--- config.mk ---
export PLATFORM = ihp-sg13g2
export DESIGN_NAME = fir_out_requant
export DESIGN_NICKNAME = d
export VERILOG_FILES = /design/src/rtl/fir_pkg.sv /design/src/rtl/req_sync_fifo.sv /design/src/rtl/fir_out_requant.sv
export SDC_FILE = /design/constraint.sdc
export NUM_CORES = 1
export LEC_CHECK = 0
export ABC_AREA = 1
export BUFFER_PORTS_ARGS = -buffer_cell sg13g2_buf_4
export CORE_UTILIZATION = 57
export CTS_BUF_LIST = sg13g2_buf_4 sg13g2_buf_8 sg13g2_buf_16
export CTS_CLUSTER_DIAMETER = 50
export CTS_CLUSTER_SIZE = 5
export DETAILED_ROUTE_END_ITERATION = 10
export PLACE_DENSITY_LB_ADDON = 0.25
export SYNTH_ARGS = -nofsm -noshare
export SYNTH_HDL_FRONTEND = slang
export SYNTH_SLANG_ARGS = --single-unit
--- constraint.sdc ---
create_clock -name clk -period 2.8 [get_ports clk]
set_input_delay 0.56 -clock clk [delete_from_list [all_inputs] [get_ports clk]]
set_output_delay 0.56 -clock clk [all_outputs]
set_load 0.005 [all_outputs]
--- src/rtl/fir_pkg.sv ---
// fir_pkg: shared constants, types and helpers for the FIR filter and its
// output requantiser.
//   FIR_N      : FIR input sample width
//   FIR_OUT_W  : full-precision filter output width (2*FIR_N+4)
//   REQ_OUT_W  : requantised output width
//   REQ_SHIFT  : default post-rounding right shift (filter DC gain ~2^16)
//   fir_word_t : signed full-precision filter output word
//   sat_clip() : clamp a signed value to the range of a signed 'width'-bit word
package fir_pkg;

  localparam int FIR_N     = 17;
  localparam int FIR_OUT_W = 2 * FIR_N + 4;
  localparam int REQ_OUT_W = 16;
  localparam int REQ_SHIFT = 16;

  typedef logic signed [FIR_OUT_W-1:0] fir_word_t;

  // Values are carried at 64 bits so the helper serves any width up to 63.
  function automatic logic signed [63:0] sat_clip(input logic signed [63:0] value,
                                                  input int                 width);
    logic signed [63:0] hi;
    logic signed [63:0] lo;
    hi = (64'sd1 << (width - 1)) - 64'sd1;
    lo = -(64'sd1 << (width - 1));
    if (value > hi)      return hi;
    else if (value < lo) return lo;
    else                 return value;
  endfunction

endpackage

--- src/rtl/req_sync_fifo.sv ---
// req_sync_fifo: single-clock FIFO buffering requantised samples.
//   clk, rst  : clock, asynchronous active-high reset
//   push, din : write request and data (ignored when full without a pop)
//   ready     : consumer ready; a pop happens when ready && valid
//   dout      : head entry, forced to 0 while empty
//   valid     : FIFO non-empty
//   full      : level == DEPTH
//   level     : current occupancy
//   drop      : one-cycle pulse when a push was discarded
// A pop in the same cycle as a push into a full FIFO frees the slot first,
// so that push is accepted. There is no fall-through path from din to dout.
module req_sync_fifo #(
  parameter  int WIDTH = 16,
  parameter  int DEPTH = 4,
  localparam int PTR_W = $clog2(DEPTH),
  localparam int LVL_W = $clog2(DEPTH) + 1
) (
  input  logic             clk,
  input  logic             rst,
  input  logic             push,
  input  logic [WIDTH-1:0] din,
  input  logic             ready,
  output logic [WIDTH-1:0] dout,
  output logic             valid,
  output logic             full,
  output logic [LVL_W-1:0] level,
  output logic             drop
);

  logic [WIDTH-1:0] mem [DEPTH];
  logic [PTR_W-1:0] wr_ptr;
  logic [PTR_W-1:0] rd_ptr;
  logic             pop;
  logic             push_ok;

  assign valid   = (level != '0);
  assign full    = (level == LVL_W'(DEPTH));
  assign pop     = valid && ready;
  assign push_ok = push && (!full || pop);
  assign drop    = push && full && !pop;
  assign dout    = valid ? mem[rd_ptr] : '0;

  // NOTE: storage is deliberately left out of reset; the level counter and
  // the dout mux guarantee stale entries are never observed.
  always_ff @(posedge clk) begin
    if (push_ok) mem[wr_ptr] <= din;
  end

  // Pointers are PTR_W bits wide, so they wrap modulo DEPTH on their own.
  // NOTE: sequential state uses non-blocking assignments only, so every
  // register here samples pre-edge values regardless of statement order.
  always_ff @(posedge clk or posedge rst) begin
    if (rst) begin
      wr_ptr <= '0;
      rd_ptr <= '0;
      level  <= '0;
    end else begin
      if (push_ok) wr_ptr <= wr_ptr + 1'b1;
      if (pop)     rd_ptr <= rd_ptr + 1'b1;
      unique case ({push_ok, pop})
        2'b10:   level <= level + 1'b1;
        2'b01:   level <= level - 1'b1;
        default: level <= level;
      endcase
    end
  end

endmodule

--- src/rtl/fir_out_requant.sv ---
// fir_out_requant: rounds, saturates and optionally decimates the
// full-precision FIR output, then buffers it for a valid/ready consumer.
//   clk, rst    : clock, asynchronous active-high reset
//   in_valid    : in_data carries a new filter output
//   in_data     : signed filter output, IN_W = 2*N+4 bits
//   out_valid   : output FIFO non-empty
//   out_ready   : consumer takes out_data this cycle
//   out_data    : signed head of the FIFO (0 while empty)
//   sat_flag    : one-cycle pulse when a forwarded sample was clipped
//   drop_sticky : a forwarded sample met a full FIFO; cleared only by rst
//   fifo_level  : FIFO occupancy
//   sat_count   : saturating count of sat_flag pulses
// Pipeline: R (round) -> S (saturate/decimate) -> F (FIFO push). R and S
// never stall; a full FIFO drops samples instead of back-pressuring.
// Build option FIR_REQUANT_SAT_COUNT_EN: when defined, sat_count is a live
// counter; otherwise no counter is built and sat_count reads 0.
module fir_out_requant
  import fir_pkg::*;
#(
  parameter  int N          = FIR_N,
  parameter  int OUT_W      = REQ_OUT_W,
  parameter  int SHIFT      = REQ_SHIFT,
  parameter  int DECIM      = 1,
  parameter  int FIFO_DEPTH = 4,
  localparam int IN_W       = 2 * N + 4,
  localparam int LVL_W      = $clog2(FIFO_DEPTH) + 1
) (
  input  logic             clk,
  input  logic             rst,
  input  logic             in_valid,
  input  logic [IN_W-1:0]  in_data,
  output logic             out_valid,
  input  logic             out_ready,
  output logic [OUT_W-1:0] out_data,
  output logic             sat_flag,
  output logic             drop_sticky,
  output logic [LVL_W-1:0] fifo_level,
  output logic [15:0]      sat_count
);

  localparam int PH_W   = (DECIM > 1) ? $clog2(DECIM) : 1;
  localparam int RND_SH = (SHIFT > 0) ? SHIFT - 1 : 0;
  // Half an LSB of the shifted result; zero when no shift is applied.
  localparam logic signed [IN_W:0] RND =
    (SHIFT > 0) ? ({{IN_W{1'b0}}, 1'b1} << RND_SH) : '0;

  // ---------------- Stage R: round (one extra bit so +RND cannot wrap)
  logic signed [IN_W:0] in_ext;
  logic signed [IN_W:0] r_next;
  logic signed [IN_W:0] r_data;
  logic                 r_valid;

  assign in_ext = {in_data[IN_W-1], in_data};
  assign r_next = (in_ext + RND) >>> SHIFT;

  always_ff @(posedge clk or posedge rst) begin
    if (rst) begin
      r_valid <= 1'b0;
      r_data  <= '0;
    end else begin
      r_valid <= in_valid;
      if (in_valid) r_data <= r_next;
    end
  end

  // ---------------- Stage S: saturate and decimate
  logic signed [63:0] r_wide;
  logic signed [63:0] clipped;
  logic               clip_hit;
  logic [PH_W-1:0]    phase;
  logic [PH_W-1:0]    phase_next;
  logic               s_valid;
  logic               s_sat;
  logic [OUT_W-1:0]   s_data;

  assign r_wide     = 64'(r_data);
  assign clipped    = sat_clip(r_wide, OUT_W);
  assign clip_hit   = (clipped != r_wide);
  assign phase_next = (phase == PH_W'(DECIM - 1)) ? '0 : phase + 1'b1;

  // Discarded phases leave s_valid and s_sat low, so they never reach the
  // FIFO, sat_flag or sat_count.
  always_ff @(posedge clk or posedge rst) begin
    if (rst) begin
      phase   <= '0;
      s_valid <= 1'b0;
      s_sat   <= 1'b0;
      s_data  <= '0;
    end else begin
      s_valid <= 1'b0;
      s_sat   <= 1'b0;
      if (r_valid) begin
        phase <= phase_next;
        if (phase == '0) begin
          s_valid <= 1'b1;
          s_sat   <= clip_hit;
          s_data  <= clipped[OUT_W-1:0];
        end
      end
    end
  end

  // sat_flag is the registered clip bit and coincides with the push attempt.
  assign sat_flag = s_sat;

  // ---------------- Stage F: output FIFO
  logic fifo_drop;
  logic fifo_full;

  req_sync_fifo #(
    .WIDTH (OUT_W),
    .DEPTH (FIFO_DEPTH)
  ) u_fifo (
    .clk   (clk),
    .rst   (rst),
    .push  (s_valid),
    .din   (s_data),
    .ready (out_ready),
    .dout  (out_data),
    .valid (out_valid),
    .full  (fifo_full),
    .level (fifo_level),
    .drop  (fifo_drop)
  );

  always_ff @(posedge clk or posedge rst) begin
    if (rst)            drop_sticky <= 1'b0;
    else if (fifo_drop) drop_sticky <= 1'b1;
  end

`ifdef FIR_REQUANT_SAT_COUNT_EN
  always_ff @(posedge clk or posedge rst) begin
    if (rst)                                sat_count <= '0;
    else if (sat_flag && sat_count != '1)   sat_count <= sat_count + 1'b1;
  end
`else
  assign sat_count = '0;
`endif

endmodule

Word-level counts from Yosys, hierarchy flattened

Memory sizes are Yosys's and may differ from the RTL's.
Index checks and enable logic that the tools add are counted.

Register bits: 51
Bits in writable memories: 64
Bits of input ports: 42
Memories: 1
Output and inout port bits: 38
Logic and storage cells: 45

Memories:

| name       | words | bits a word | read ports | clocked after memory_dff | write ports | RTL line            | RTL |
|---|---|---|---|---|---|---|---|
| u_fifo.mem | 4     | 16          | 1          | 0                        | 1           | req_sync_fifo.sv:30 | `logic [WIDTH-1:0] mem [DEPTH];` |

Reductions and logical operators: 10
Multiplexer cells: 11
Add/sub/neg operators: 6
Equality and inequality tests: 4
Bitwise logic cells: 1
Magnitude comparators: 2

Operators by type and width:

| operator               | number |
|---|---|
| $mux 64                | 2 |
| $ne 64x23->1           | 1 |
| $add 38x17->39 const B | 1 |
| $gt 23x16->1 const B   | 1 |
| $lt 23x16->1 const B   | 1 |
| $mux 16                | 1 |
| $mux 1                 | 7 |
| $pmux 3 s2             | 1 |
| $add 2x1->2 const B    | 2 |
| $logic_and 1x1->1      | 4 |
| $add 3x1->3 const B    | 1 |
| $eq 3x3->1 const B     | 1 |
| $reduce_bool 3->1      | 1 |
| $sub 3x1->3 const B    | 1 |
| $eq 2x1->1 const B     | 1 |
| $eq 2x2->1 const B     | 1 |
| $logic_not 1->1        | 2 |
| $reduce_and 2->1       | 1 |
| $reduce_bool 2->1      | 1 |
| $add 1x1->1 const B    | 1 |
| $logic_or 1x1->1       | 1 |
| $not 1->1              | 1 |

Logic depth before layout (Yosys ltp)

Word-level depth: 6
Depth in mapped cells: 13
Depth with buffers taken out: 13

Hierarchy

A second synthesis with hierarchy kept.

Cell total of the unflattened synthesis: 652
Area total of the unflattened synthesis: 10187.9 um2

Modules (own cells, without submodules):

| module          | cells an instance | seq. area each (um2) | times used | area an instance (um2) |
|---|---|---|---|---|
| req_sync_fifo   | 395               | 3478.2               | 1          | 6345.0 |
| fir_out_requant | 257               | 2106.5               | 1          | 3842.9 |

Worst setup path before layout

No wires, ideal clock.

Path type: input -> register
From: in in_data[16]
To: reg r_data[21]
Setup slack: 0.626 ns
Cell stages on the path: 13
Arrival time: 2.056 ns
Required time: 2.682 ns
Setup time: 0.118 ns
Path buffers: 0
Path through: nand2_2 -> nor3_2 -> nand4_1 -> nor3_2 -> nand4_1 -> nor3_2 -> nand4_1 -> nor2_2 -> nand3_1 -> nand2_2 -> nand2_2 -> nand2_2 -> nand2_2

Word-level cells in the longest chain between the ends: 1

RTL lines:

| what                   | RTL line              | RTL |
|---|---|---|
| start: declaration     | fir_out_requant.sv:31 | `input logic [IN_W-1:0] in_data,` |
| $add 38x17->39         | fir_out_requant.sv:54 | `assign r_next = (in_ext + RND) >>> SHIFT;` |
| end signal: assignment | fir_out_requant.sv:62 | `if (in_valid) r_data <= r_next;` |
| end: declaration       | fir_out_requant.sv:50 | `logic signed [IN_W:0] r_data;` |

No other way between the ends.
A chain may end at the register's enable or synchronous reset.

Worst setup path after layout

From: reg u_fifo.rd_ptr[0]
To: out out_data[9]

Word-level cells in the longest chain between the ends: 2

RTL lines:

| what                     | RTL line              | RTL |
|---|---|---|
| start: declaration       | req_sync_fifo.sv:32   | `logic [PTR_W-1:0] rd_ptr;` |
| start signal: assignment | req_sync_fifo.sv:59   | `if (pop) rd_ptr <= rd_ptr + 1'b1;` |
| $mem_v2 4x16             | --                    |  |
| $mux 16                  | req_sync_fifo.sv:41   | `assign dout = valid ? mem[rd_ptr] : '0;` |
| end: declaration         | fir_out_requant.sv:34 | `output logic [OUT_W-1:0] out_data,` |

No other way between the ends.

==> summary.log <==
[route] via total after detailed routing 4446
[synthesis] count of cell types in the netlist 27
[route] wl on Metal2 9.480 mm
[route] drt drc 0
[floorplan] core footprint 16840 µm²
[route] DRT antenna net count 0
[power] sequential share of power 48.3%
[route] drt initial violations 205
[critical_path] launching point of the worst reg2reg path u_fifo.level[0]
[grt] aggregate global routing overflow 0
[clocking] sink count of the clock tree 114
[synthesis] Synth Area per Inst 15.77 µm²
[route] routed length on Metal4 302 µm
[grt] number of antenna violations at the first check in global routing 0
[grt] All-Layer GR Usage 8.545%
[outcome] violated checks max-fanout violations
[power] switching component of the power 1.484 mW
[final_layout] final net count 846
[job] max-cap viol count 0
[floorplan] Placement Rows 34
[timing] relative max-transition margin 85.86%
[synthesis] yosys synthesis warning count 1
[placement] port bufs 48
[hold_path] hold_sp in_valid
[timing] total negative slack 0 ps
[outcome] outcome complete, but fails checks
[grt] pin count of the biggest net entering global routing 17
[timing] share of the clock period used by the worst path 85.33%
[critical_path] highest fanout seen on the critical path 8
[timing] post-layout minimum cycle time 2389 ps
[critical_path] type of element capturing the critical path output pin
[clocking] clock tree from TritonCTS built
[critical_path] Worst setup SP type flip-flop
[timing] actual transition at the worst max-transition pin 354.7 ps
[power] power share of the clock group 29.6%
[floorplan] die area 27680 µm²
[power] Power Dens Cells 508.3 nW/µm²
[hold_path] cell depth of the worst hold path 3
[power] Peak VDD IR 15.38 mV
[floorplan] Die Height 166.4 µm
[final_layout] post-route core utilization 73.53%
[route] average wire per cell in the routed design 20.57 µm
[route] Final Routed Wirelength 16.78 mm
[hold_path] kind of path behind the tightest hold check input pin to flip-flop
[floorplan] Die W 166.4 µm
[timing] fmax 418.6 MHz
[clocking] count of H-tree levels built during CTS 5
[final_layout] commonest cells after routing, fill and taps aside sg13g2_o21ai_1, sg13g2_dfrbpq_1, sg13g2_nand2_1, sg13g2_buf_4, sg13g2_inv_1
[placement] final weighted congestion in routability-driven placement 0.5094
[power] Gate power share 22.1%
[power] standby leakage power 366.3 nW
[timing] clk_skew 11.89 ps
[clocking] clock transition at the register clock pins on the worst setup and hold paths after CTS 30 ps
[clocking] Clock Path Buffers 3
[synthesis] number of flip-flops and latches in the synthesized netlist 114
[clocking] root buf cell sg13g2_buf_4
[synthesis] Netlist Area Pre-Place 9839 µm²
[critical_path] CP Class flip-flop to output pin
[final_layout] area growth from synthesis to layout 25.85%
[final_layout] fraction of final layout cells sized beyond drive strength 1 13.36%
[clocking] post-CTS repair timing setup buffer count 0
[power] fraction of power spent switching nets 23.58%
[route] via density per instance 5.449
[final_layout] Diodes inserted 0
[critical_path] register-to-register path setup slack 1270 ps
[clocking] worst skew pair latency 560 ps
[timing] final setup violating endpoints 0
[clocking] total of hold buffers inserted after clock tree synthesis 0
[critical_path] worst endpoint data arrival time 1830 ps
[grt] vias in the first global route 4589
[synthesis] synthesized netlist cell count 624
[grt] wire length of the first global-routing pass 27.99 mm
[clocking] number of buffers added by the clock tree synthesis step 49
[placement] post-detail-place hpwl 12.56 mm
[critical_path] worst-case reg-to-reg path depth 8
[timing] number of max-fanout violations in the final report 1
[floorplan] Ports 80
[timing] number of hold violations in the final report 0
[final_layout] most common cell after layout, fill and taps aside sg13g2_o21ai_1
[timing] final slew viol count 0
[hold_path] worst hold endpoint r_data[19]
[power] cell internal pwr 4.810 mW
[clocking] Resized cells post-CTS 0
[critical_path] required time of the critical path 2240 ps
[critical_path] r2r endpoint u_fifo.mem[2][12]
[floorplan] tapcells inserted 0
[route] routed length on Metal3 7.001 mm
[synthesis] sequential area share after synthesis 56.76%
[floorplan] starting utilization of the core area 58.42%
[timing] unrepaired setup endpoints after global routing no
[route] first-pass iteration count of the detailed router 4
[power groups by stage]
| stage | clock network, mW | registers (mW) | logic, mW |
|---|---|---|---|
| final | 1.86 | 3.04 | 1.39 |
| after global routing | 1.97 | 3.08 | 1.56 |
| after CTS | 1.88 | 3.04 | 1.40 |
| after detailed placement | 0 | 3.06 | 1.38 |
| after global placement | 0 | 3.04 | 1.33 |
| after floorplan | 0 | 3.00 | 0.832 |
[critical path, cell delays in order (launching register included)]
cell and delay, ps:
sg13g2_dfrbpq_1 220, sg13g2_inv_1 130, sg13g2_buf_1 210, sg13g2_buf_1 180, sg13g2_buf_1 190, sg13g2_a21oi_1 110, sg13g2_o21ai_1 60, sg13g2_a21oi_1 90
sg13g2_buf_4 90
[cell families after synthesis]
family | Yosys count | share of synthesized area (%)
compound gates | 174 | 16.12
xor+xnor | 13 | 1.918
buf+inv | 119 | 7.837
flops | 114 | 56.76
mux | 1 | 0.1844
other cells | 2 | 0.1475
simple gates | 201 | 17.04
[through the flow]
step | setup slack [ps] | power (mW) | hold WS (ps) | instances | cell area, µm²
floorplan | 626.2 | 3.832 | 191.1 | 702 | 10410
global placement | 396.9 | 4.363 | 270.0 | 753 | 11100
detailed placement | 244.4 | 4.434 | 277.8 | 753 | 11100
CTS | 384.8 | 6.314 | 195.5 | 816 | 12380
global route | 272.7 | 6.606 | 180.5 | 816 | 12380
finish | 410.9 | 6.294 | 206.8 | 816 | 12380
[state kept, by name, summed over array words and instances (netlist names)]
register and cells:
drop_sticky 1, r_data 23, r_valid 1, s_data 16, s_valid 1, sat_flag 1, u_fifo.level 3, u_fifo.mem 64
u_fifo.rd_ptr 2, u_fifo.wr_ptr 2
[area by class of cell]
cell class              count  area (µm²)
clock buffers              49        1205
flip-flops and latches    114        5585
tie cells                  80       580.6
repair buffers            103        1098
inverters                  67       370.1
clock inverters            14       76.20
fillers                   745        4458
multi-input cells         389        3469
[layer usage]
| metal | GRT usage (%) | part of all wire, % | vias to the layer above |
|---|---|---|---|
| Metal2 | 22.29 | 56 | 1965 |
| Metal1 | - | - | 2406 |
| Metal4 | 0.04911 | 1.8 | 0 |
| Metal5 | 0 | 0 | - |
| Metal3 | 12.94 | 42 | 75 |
[how the worst max path moves through the flow]
| stage | from | to | cells past startpoint |
|---|---|---|---|
| global placement | in_data[16] | r_data[21] | 14 |
| finish | u_fifo.rd_ptr[0] | out_data[9] | 8 |
| floorplan | in_data[16] | r_data[21] | 13 |
| CTS | u_fifo.rd_ptr[0] | out_data[9] | 8 |
| global route | u_fifo.rd_ptr[0] | out_data[9] | 8 |
| detailed placement | in_data[16] | r_data[21] | 14 |
[synth_stat cells (all sizes together)]
library cell	count	share of area (%)
and2	2	0.18
nand3	29	2.7
xor2	2	0.30
nor2	27	2.0
tiehi	1	0.074
a21o	2	0.26
dfrbpq	114	57
nor3	8	0.96
nand3b	1	0.13
buf	52	4.1
nand4	3	0.33
o21ai	124	11
a21oi	48	4.4
nand2	89	6.8
nand2b	40	3.7
and4	1	0.15
inv	67	3.8
tielo	1	0.074
mux2	1	0.18
xnor2	11	1.6
nor4	1	0.11
Note: power is estimated with default switching activity, not from simulation.
